File: src/rtl/uart_tx_arbiter.sv
// uart_tx_arbiter: round-robin sharing of one UART transmitter among N_REQ byte producers
module uart_tx_arbiter #(
  parameter int N_REQ        = 4,
  parameter int DATA_W       = 8,
  parameter int GAP_CYCLES   = 16,
  parameter int BUSY_TIMEOUT = 15
) (
  input  logic                      clk,
  input  logic                      rst_n,
  input  logic [N_REQ-1:0]          req,
  input  logic [N_REQ*DATA_W-1:0]   req_data,
  output logic [N_REQ-1:0]          ack,
  output logic [$clog2(N_REQ)-1:0]  grant_id,
  output logic [DATA_W-1:0]         tx_data,
  output logic                      tx_start,
  input  logic                      tx_busy,
  output logic                      busy,
  output logic                      err
);
  localparam int IW = $clog2(N_REQ);
  localparam int TW = $clog2(BUSY_TIMEOUT + 1);
  localparam int GW = GAP_CYCLES > 1 ? $clog2(GAP_CYCLES) : 1;
  localparam logic [2:0] IDLE      = 3'd0;
  localparam logic [2:0] START     = 3'd1;
  localparam logic [2:0] WAIT_BUSY = 3'd2;
  localparam logic [2:0] WAIT_DONE = 3'd3;
  localparam logic [2:0] GAP       = 3'd4;
  // A zero-length gap skips the GAP state entirely
  localparam logic [2:0] AFTER_TX  = GAP_CYCLES > 0 ? GAP : IDLE;
  localparam logic [GW-1:0] GAP_LOAD = GW'(GAP_CYCLES > 0 ? GAP_CYCLES - 1 : 0);

  logic [2:0]    state, state_n;
  logic [IW-1:0] ptr, g;
  logic [TW-1:0] tcnt;
  logic [GW-1:0] gcnt;
  logic          timeout;

  // Lowest set request at or after p, wrapping; later (smaller) offsets overwrite earlier ones
  function automatic logic [IW-1:0] pick(input logic [N_REQ-1:0] r, input logic [IW-1:0] p);
    int j;
    pick = p;
    for (int i = N_REQ - 1; i >= 0; i--) begin
      j = (int'(p) + i) % N_REQ;
      if (r[j]) pick = IW'(j);
    end
  endfunction

  assign g       = pick(req, ptr);
  assign timeout = tcnt == TW'(BUSY_TIMEOUT - 1);

  // Next-state selection for the byte sequencer
  always_comb begin
    state_n = state;
    case (state)
      IDLE:      state_n = |req ? START : IDLE;
      START:     state_n = WAIT_BUSY;
      WAIT_BUSY: state_n = tx_busy ? WAIT_DONE : (timeout ? AFTER_TX : WAIT_BUSY);
      WAIT_DONE: state_n = tx_busy ? WAIT_DONE : AFTER_TX;
      GAP:       state_n = gcnt == '0 ? IDLE : GAP;
      default:   state_n = IDLE;
    endcase
  end

  // Registered outputs, pointer and counters
  always_ff @(posedge clk or negedge rst_n) begin
    if (!rst_n) begin
      state    <= IDLE;
      ptr      <= '0;
      tcnt     <= '0;
      gcnt     <= '0;
      ack      <= '0;
      grant_id <= '0;
      tx_data  <= '0;
      tx_start <= 1'b0;
      busy     <= 1'b0;
      err      <= 1'b0;
    end else begin
      state    <= state_n;
      busy     <= state_n != IDLE;
      ack      <= '0;
      tx_start <= 1'b0;
      if (state == IDLE && |req) begin
        ack      <= N_REQ'(1) << g;
        tx_start <= 1'b1;
        grant_id <= g;
        tx_data  <= req_data[int'(g)*DATA_W +: DATA_W];
      end
      if (state == START) begin
        ptr  <= grant_id == IW'(N_REQ - 1) ? '0 : grant_id + 1'b1;
        tcnt <= '0;
      end
      if (state == WAIT_BUSY && !tx_busy) begin
        tcnt <= tcnt + 1'b1;
        if (timeout) err <= 1'b1;
      end
      if (state_n == GAP && state != GAP) gcnt <= GAP_LOAD;
      else if (state == GAP) gcnt <= gcnt - 1'b1;
    end
  end
endmodule

File: config.mk
export PLATFORM = asap7
export DESIGN_NAME = uart_tx_arbiter
export DESIGN_NICKNAME = d
export VERILOG_FILES = /design/src/rtl/uart_tx_arbiter.sv
export SDC_FILE = /design/constraint.sdc
export NUM_CORES = 1
export LEC_CHECK = 0
export BUFFER_PORTS_ARGS = -buffer_cell BUFx3_ASAP7_75t_R
export CORE_AREA = 2 2 9.9 8.5
export CORNER = BC
export CTS_BUF_LIST = BUFx16f_ASAP7_75t_R
export DETAILED_ROUTE_END_ITERATION = 8
export DIE_AREA = 0 0 11.9 10.5
export GPL_TIMING_DRIVEN = 0
export PLACE_DENSITY_LB_ADDON = 0.15
export SETUP_SLACK_MARGIN = 15.0
export SLEW_MARGIN = 0
export SYNTH_ARGS = -nofsm -noshare
export SYNTH_HDL_FRONTEND = slang
export SYNTH_SLANG_ARGS = --single-unit
File: constraint.sdc
# times in ps, capacitances in fF
create_clock -name clk -period 315 [get_ports clk]
set_input_delay 78.75 -clock clk [delete_from_list [all_inputs] [get_ports clk]]
set_output_delay 78.75 -clock clk [all_outputs]
set_load 1 [all_outputs]
==> results.json, run 1 <==
{
  "arrival_ps": 212,
  "synth_seq_cells": 30,
  "multi_input_area_um2": 13.85,
  "peakVddDrop_uv": 11050,
  "core_area_um2": 48.62,
  "synth_area_leaders": "DFFASRHQNx1, AND2x2, AO221x1",
  "fill_cells": 258,
  "power_leakage_nw": 20.03,
  "timing.final.crit_period_ps": 196.7,
  "synth.distinct_cells": 30,
  "areaGrowthSynthToFinish_pct": 33.18,
  "final-hold-violation-count": 0,
  "nets": 321,
  "cp_max_fo": 10,
  "worst_path_largest_cell_delay_ps": 26,
  "cts_hold_buf": 0,
  "ctsResizeCount": 0,
  "htree_levels": 2,
  "cts_setup_buffers": 0,
  "tritoncts": "done",
  "setup_viol": 0,
  "path_clk_slew_ps": 7,
  "pin_count": 56,
  "via_per_inst": 6.331,
  "synth_top_area_share_pct": 41.27,
  "finalMaxSlewViolations": 0,
  "synth.most_common_cell": "DFFASRHQNx1",
  "fmaxAchievable_mhz": 5084,
  "wire_per_inst_um": 1.824,
  "slowest_stage": "BUFx2",
  "synth_ff_type": "DFFASRHQNx1",
  "cts_root_buffer": "BUFx16f",
  "holdCritPathClass": "reg -> reg",
  "critical_path.top_delay_family": "simple AND/OR/NAND/NOR gates",
  "antenna_cells": 0,
  "worstPathCellList": "BUFx3 -> OR2x2 -> OR3x1 -> NAND2x1 -> BUFx2 -> AND2x2 -> AO31x2",
  "routed_wirelength_um": 600,
  "fin_crit_sh_pct": 62.45,
  "die_y_um": 10.50,
  "cts_sinks": 30,
  "crit_required_ps": 331,
  "grt_pass1_wl_um": 938,
  "clk_path_buf_depth": 2,
  "postSynthCellCount": 192,
  "critPathKind": "in -> reg",
  "synthArstFlopShare_pct": 100.0,
  "crit_buf_inv": 2,
  "io_buffer_count": 54,
  "fin_skew_ps": 1.897,
  "grtUsageTotal_pct": 5.939,
  "syn_area_per_cell_um2": 0.1435,
  "dp_hpwl_um": 475.5,
  "grt_setup_unrepaired": "false",
  "synth-warning-count": 1,
  "tightest_slew_ps": 63.77,
  "maxSlewHeadroom_pct": 80.07,
  "maxCapViolations": 0,
  "row_count": 23,
  "drc": 0,
  "utilization_pct": 75.47,
  "grt_start_max_net_pins": 31,
  "drtIter0Drc": 70,
  "ys_top_cells_by_count": "DFFASRHQNx1, AND2x2, INVx1",
  "overflow": 0,
  "status": "finished, final reports clean",
  "drt_pass1_iterations": 4,
  "dr_total_vias": 2083,
  "clock_latency_ps": 31,
  "regArea_um2": 11.37,
  "dieWidth_um": 11.90,
  "seq_area_frac_synth_pct": 41.27,
  "yosysTopAreaCell": "DFFASRHQNx1",
  "start_util_pct": 56.67,
  "syn_area_um2": 27.56,
  "ant_nets": 0,
  "cts_buffers": 5,
  "power_density_nw_per_um2": 26800,
  "crit_path_end_kind": "register",
  "setup_tns_ps": 0,
  "drive_above_1_share_pct": 47.00,
  "gp_congestion": 0.5587,
  "start_kind": "input pin",
  "dieArea_um2": 125.0,
  "first_global_vias": 2001
}
-- logic make-up after synthesis --
kind of cell	count (synthesis)	synth area share [%]
other	1	0.1587
buffers and inverters	38	8.307
DFF	30	41.27
and+or+nand+nor	70	22.86
xor gates and xnor gates	5	2.910
AOI/OAI and AO/OA	48	24.50
-- cell usage in the layout, fill, tap and decap left out --
master / count
BUFx3: 57
DFFASRHQNx1: 30
TIEHIx1: 30
AND2x2: 29
INVx1: 28
AO221x1: 16
AND3x1: 9
OR2x2: 8
AO21x1: 8
AO31x2: 8
NAND2x1: 7
OR3x1: 6
OA21x2: 6
NOR2x1: 5
BUFx16f: 5
XNOR2x2: 4
INVx2: 3
OAI21x1: 3
BUFx6f: 3
AO21x2: 2
AND4x1: 2
OR4x1: 2
OA211x2: 2
BUFx4f: 2
OR5x1: 1
AOI221x1: 1
AOI21x1: 1
BUFx2: 1
OR2x6: 1
XOR2x2: 1
AO22x1: 1
INVx4: 1
-- registers in the layout (all words and copies together), names as in the netlist, 2 cells and up --
name and count:
tcnt 4, tx_data 8, ack 4, ptr 2
gcnt 4, state 3, grant_id 2
-- metrics by stage --
| stage | area [µm²] | setup slack [ps] | power, mW | cells | hold WS, ps |
|---|---|---|---|---|---|
| final | 36.70 | 118.3 | 0.9835 | 329 | 37.60 |
| after global routing | 36.70 | 116.9 | 1.014 | 329 | 39.02 |
| after CTS | 36.70 | 119.7 | 0.9867 | 329 | 37.44 |
| after detailed placement | 34.89 | 89.16 | 0.7681 | 321 | 36.88 |
| after global placement | 34.89 | 90.66 | 0.7625 | 321 | 36.96 |
| after floorplan | 28.82 | 105.1 | 0.6599 | 221 | 35.88 |
-- power by group --
group	leakage (nW)	internal, mW	switching (mW)	total, mW
clock	1.76	0.148	0.0688	0.217
sequential	3.44	0.219	0.0465	0.266
combinational	14.8	0.278	0.223	0.501
total	20.0	0.645	0.338	0.984
-- layout make-up --
cell class              instances  area share, %
flip-flops and latches         30          30.99
clock inverters                 3         0.5562
multi-input cells             123          37.74
repair buffers                 54          12.87
well taps                      46          3.655
clock buffers                   5          4.370
plain buffers                   9          2.741
tie cells                      30          3.576
inverters                      29          3.496
-- worst paths after layout --
path / cells past startpoint / startpoint / end / slack [ps]
min: 1 / err / err / 38
min in group asynchronous: 1 / rst_n / gcnt[0] / 55
max reg2reg: 5 / ptr[1] / tx_data[5] / 123
min reg2reg: 1 / err / err / 38
max in group asynchronous: 1 / rst_n / tx_data[1] / 245
max: 7 / req[1] / tx_data[0] / 118
-- per-layer routing --
layer,part of all wire [%],up-vias,wire length (µm),GRT usage [%]
M1,-,805,-,-
M2,33,1082,196,11.71
M3,48,149,290,11.70
M4,9.0,47,54,2.118
M5,9.7,0,58,3.584
M6,0,0,0,0
M7,0,-,0,0
Power figures use the tool's default switching activity.
==> run 2, diff against run 1 <==
CORE_AREA = 2 2 10.1 8.7   (was 2 2 9.9 8.5)
DIE_AREA = 0 0 12.1 10.7   (was 0 0 11.9 10.5)
clock period = 194 ps   (was 315 ps; I/O delays follow)
==> run 2 against run 1 <==
Sequential power rose by 61%. Critical path type is now reg -> reg. Critical path depth fell by 1. Clock skew shrank 0.41 ps. Largest cell class unchanged. Setup slack worse by 110 ps. Sequential share of layout area down 0.44 points. Wire length down 3.2%. Total power rose by 64%.
==> results.json, run 2 (synthesized netlist as in run 1, its figures left out) <==
{
  "dieArea_um2": 129.5,
  "drt_pass1_iterations": 4,
  "place_area_um2": 35.04,
  "wl_m2_um": 206,
  "clockPowerShare_pct": 20.6,
  "critical_path.top_delay_family": "compound AO/OA/AOI/OAI gates",
  "routed_wirelength_um": 581,
  "r2r-end": "tx_data[2]",
  "peakVddDrop_uv": 11670,
  "dp_hpwl_um": 460.8,
  "r2r_start": "ptr[1]",
  "drtIter0Drc": 109,
  "crit_buf_inv": 1,
  "htree_levels": 2,
  "cp_max_fo": 5,
  "maxCapViolations": 0,
  "grt_pass1_wl_um": 914,
  "p_sw_mw": 0.5456,
  "worstPathCellList": "OR3x1 -> OA211x2 -> OR2x2 -> BUFx6f -> AO221x1 -> AO31x2",
  "die_y_um": 10.70,
  "m3WireLength_um": 240,
  "cts_root_buffer": "BUFx16f",
  "power.total_mw": 1.615,
  "final-hold-violation-count": 0,
  "critPathKind": "reg -> reg",
  "largest_register_ffs": 8,
  "cts_sinks": 30,
  "setup_tns_ps": 0,
  "start_kind": "register",
  "status": "finished, final reports clean",
  "finalMaxSlewViolations": 0,
  "pin_count": 56,
  "final_common_cell": "BUFx3",
  "grt_setup_unrepaired": "true",
  "ant_nets": 0,
  "core_area_um2": 52.14,
  "setup_viol": 0,
  "worst_path_largest_cell_delay_ps": 51,
  "crit_path_end_kind": "register",
  "io_buffer_count": 54,
  "dieWidth_um": 12.10,
  "p_int_mw": 1.069,
  "arrival_ps": 211,
  "grtUsageTotal_pct": 5.475,
  "drc": 0,
  "fin_crit_sh_pct": 95.16,
  "tritoncts": "done",
  "regMostFlops": "tx_data",
  "areaGrowthSynthToFinish_pct": 35.08,
  "sw_frac_of_total_pct": 33.79,
  "fin_ws_ps": 9.384,
  "clock_latency_ps": 30,
  "start_util_pct": 52.85,
  "ff2ff_path_depth": 6,
  "clk_path_buf_depth": 2,
  "wire_per_inst_um": 1.745,
  "power_leakage_nw": 20.50,
  "grt_start_max_net_pins": 31,
  "pre_cts_slack_ps": -0.2513,
  "timing.final.crit_period_ps": 184.6,
  "first_global_vias": 1845,
  "finalInstanceArea_um2": 37.22,
  "holdCritPathClass": "in -> async",
  "slowest_stage": "DFFASRHQNx1",
  "dr_total_vias": 2079,
  "startpoint": "ptr[1]",
  "fmaxAchievable_mhz": 5417,
  "cts_buffers": 5,
  "utilization_pct": 71.39,
  "tightest_slew_ps": 71.83,
  "fin_skew_ps": 1.487,
  "crit_required_ps": 221,
  "gp_congestion": 0.5426,
  "path_clk_slew_ps": 7,
  "wl_m4_um": 80,
  "nets": 325,
  "power_frac_comb_pct": 52.9,
  "antenna_cells": 0,
  "cp_num_cells": 6,
  "via_per_inst": 6.243,
  "pwr-share-seq_pct": 26.4,
  "layout_common_cells": "BUFx3, DFFASRHQNx1, TIEHIx1",
  "overflow": 0,
  "maxSlewHeadroom_pct": 77.55,
  "drive_above_1_share_pct": 48.07,
  "row_count": 24,
  "power_density_nw_per_um2": 43380,
  "cp-endpoint": "tx_data[2]",
  "reg2reg_setup_slack_ps": 9
}
-- run 2: how the worst min path moves through the flow --
stage,slack [ps],to,cells past startpoint
floorplan,32,ack[0],0
global placement,37,err,1
detailed placement,38,err,1
CTS,26,tcnt[3],1
global route,24,tcnt[3],1
finish,22,tcnt[3],1
-- run 2: layout make-up --
type / count / area [µm²]
Buffer: 9 / 1.094
Clock buffer: 5 / 1.604
Clock inverter: 1 / 0.05832
Fill cell: 269 / 14.92
Inverter: 29 / 1.283
Multi-Input combinational cell: 123 / 13.97
Sequential cell: 30 / 11.37
Tap cell: 48 / 1.400
Tie cell: 30 / 1.312
Timing Repair Buffer: 58 / 5.132
-- run 2: through the flow --
step                      hold WS (ps)  std cells
after floorplan                  31.60        221
after global placement           37.34        323
after detailed placement         38.31        323
after CTS                        25.53        331
after global routing             24.11        333
final                            22.25        333
-- run 2: metal layers --
metal,vias up,part of all wire [%],global-route usage (%)
M1,811,-,-
M2,1080,35,11.43
M3,153,41,9.596
M4,35,14,2.918
M5,0,9.3,3.110
M6,0,0,0
M7,-,0,0
-- run 2: power groups by stage --
stage                     Clock [mW]  Combinational [mW]  Sequential, mW
final                          0.333               0.855           0.427
after global placement             0               0.814           0.431
after CTS                      0.335               0.836           0.427
after floorplan                    0               0.653           0.422
after detailed placement           0               0.818           0.431
after global routing           0.345               0.893           0.433
-- run 2: worst reg2reg max path, stage delays in order, from the launching register on --
cell and delay (ps):
DFFASRHQNx1 51, OR3x1 24, OA211x2 29, OR2x2 22
BUFx6f 16, AO221x1 25, AO31x2 15
-- run 2: repair_timing --
action,CTS,global route
endpoints found under the setup margin,9,9
gates cloned,0,1
hold buffers,0,0
resized for setup,1,4
setup buffers,2,1
pin swaps,1,1
==> run 3, diff against run 2 <==
CTS_CLUSTER_DIAMETER = 5   (was not set)
PLACE_DENSITY = 0.83   (was not set)
PLACE_DENSITY_LB_ADDON = not set   (was 0.15)
==> run 3 against run 2 <==
Setup slack improved by 1.8 ps. Sequential power barely moved. Via count barely moved. Critical path depth rose by 1. Clock-buffer cell count did not move. Combinational power rose by 1%. Fmax rose by 1.0%. Sequential cell count did not move. Hold slack improved by 1.6 ps. Clock power rose by 5%. Critical endpoint unchanged. Largest cell class unchanged. Highest routed layer unchanged.
==> results.json, run 3 (synthesized netlist as in run 1, its figures left out) <==
{
  "wl_m2_um": 205,
  "finalInstanceArea_um2": 37.65,
  "m3WireLength_um": 266,
  "regArea_um2": 11.37,
  "path_clk_slew_ps": 8,
  "largest_register_ffs": 8,
  "die_y_um": 10.70,
  "final-hold-violation-count": 0,
  "wl_m4_um": 68,
  "p_int_mw": 1.081,
  "routed.top_layer": "M5",
  "drt_pass1_iterations": 4,
  "peakVddDrop_uv": 9919,
  "cts_root_buffer": "BUFx16f",
  "tightest_slew_ps": 68.04,
  "fin_cells": 338,
  "power_leakage_nw": 20.88,
  "grt_start_max_net_pins": 31,
  "holdCritPathClass": "in -> async",
  "placed_cells": 323,
  "sw_frac_of_total_pct": 34.14,
  "htree_levels": 2,
  "worstPathCellList": "BUFx6f -> NAND2x1 -> OA211x2 -> OAI21x1 -> BUFx6f -> AO221x1 -> AO31x2",
  "crit_path_end_kind": "register",
  "pin_count": 56,
  "layout_common_cells": "BUFx3, DFFASRHQNx1, TIEHIx1",
  "fill_cells": 251,
  "grtUsageTotal_pct": 5.569,
  "slowest_stage": "DFFASRHQNx1",
  "multi_input_area_um2": 13.97,
  "row_count": 24,
  "grt_setup_unrepaired": "true",
  "clock_latency_ps": 31,
  "maxSlewHeadroom_pct": 78.74,
  "fin_crit_sh_pct": 94.22,
  "clockPowerShare_pct": 21.2,
  "areaGrowthSynthToFinish_pct": 36.61,
  "crit_buf_inv": 2,
  "first_global_vias": 1983,
  "fmaxAchievable_mhz": 5471,
  "arrival_ps": 199,
  "p_sw_mw": 0.5604,
  "overflow": 0,
  "final_common_cell": "BUFx3",
  "nets": 328,
  "pwr-share-seq_pct": 26.0,
  "critPathKind": "reg -> reg",
  "dr_total_vias": 2078,
  "gp_congestion": 0.5280,
  "tritoncts": "done",
  "core_area_um2": 52.14,
  "dieWidth_um": 12.10,
  "antenna_cells": 0,
  "power_density_nw_per_um2": 43600,
  "critical_path.top_delay_family": "compound AO/OA/AOI/OAI gates",
  "place_area_um2": 35.04,
  "utilization_pct": 72.20,
  "finalMaxSlewViolations": 0,
  "power_frac_comb_pct": 52.8,
  "clk_path_buf_depth": 2,
  "status": "finished, final reports clean",
  "crit_top_cell": "BUFx6f",
  "crit_required_ps": 210,
  "worst_path_largest_cell_delay_ps": 42,
  "drc": 0,
  "fin_skew_ps": 1.987,
  "start_util_pct": 52.85,
  "cp_max_fo": 10,
  "grt_pass1_wl_um": 935,
  "wire_per_inst_um": 1.737,
  "ant_nets": 0,
  "maxCapViolations": 0,
  "io_buffer_count": 54,
  "dieArea_um2": 129.5,
  "regMostFlops": "tx_data",
  "drive_above_1_share_pct": 48.97,
  "routed_wirelength_um": 587,
  "setup_tns_ps": 0,
  "drtIter0Drc": 55,
  "power.total_mw": 1.641,
  "dp_hpwl_um": 469.9,
  "cts_sinks": 30,
  "timing.final.crit_period_ps": 182.8,
  "cts_buffers": 5,
  "via_per_inst": 6.148,
  "start_kind": "register",
  "setup_viol": 0
}
==> run 3: changes by cell type in the layout (fill, tap and decap cells not counted) <==
cell and change:
INVx2 +1, BUFx3 +2, BUFx4f +1, INVx3 +1
==> run 3: what timing repair did <==
action                     in CTS  in global routing
pin swaps                       2                  3
resized for setup               2                  4
cloned                          0                  1
setup buffers                   4                  2
setup endpoints to repair       9                 11
hold buffers                    0                  0
==> run 3: layout make-up <==
type	count	share of cell area, %
clock buffers	5	4.260
inverters	29	3.408
plain buffers	9	2.905
tie cells	30	3.486
multi-input cells	123	37.10
clock inverters	3	0.5035
well taps	48	3.718
repair buffers	61	14.41
flip-flops and latches	30	30.21
==> run 3: through the flow <==
step / setup slack [ps] / hold WS, ps
after floorplan: 16.01 / 31.60
final: 11.21 / 23.89
after detailed placement: -1.105 / 37.30
after global routing: 5.691 / 24.37
after CTS: 11.14 / 25.01
after global placement: -0.008049 / 37.17
==> run 3: final timing paths <==
path | start | end | slack, ps | cells past startpoint
worst max-delay path | ptr[0] | tx_data[2] | 11 | 7
worst min-delay path | rst_n | tx_data[7] | 24 | 1
worst max register to register | ptr[0] | tx_data[2] | 11 | 7
worst min register to register | err | err | 37 | 1
max in group asynchronous | rst_n | tcnt[2] | 153 | 1
min in group clk | err | err | 37 | 1
==> run 3: power groups by stage <==
stage	clock, mW	combinational [mW]	sequential (mW)
after CTS	0.348	0.857	0.427
final	0.348	0.867	0.427
after global placement	0	0.811	0.431
after detailed placement	0	0.820	0.433
after floorplan	0	0.653	0.422
after global routing	0.356	0.905	0.432
==> run 3: metal layers <==
metal  vias up  global-route usage (%)
M4          39                   2.462
M5           0                   2.818
M7           -                       0
M1         819                       -
M6           0                       0
M3         138                   10.92
M2        1082                   11.07
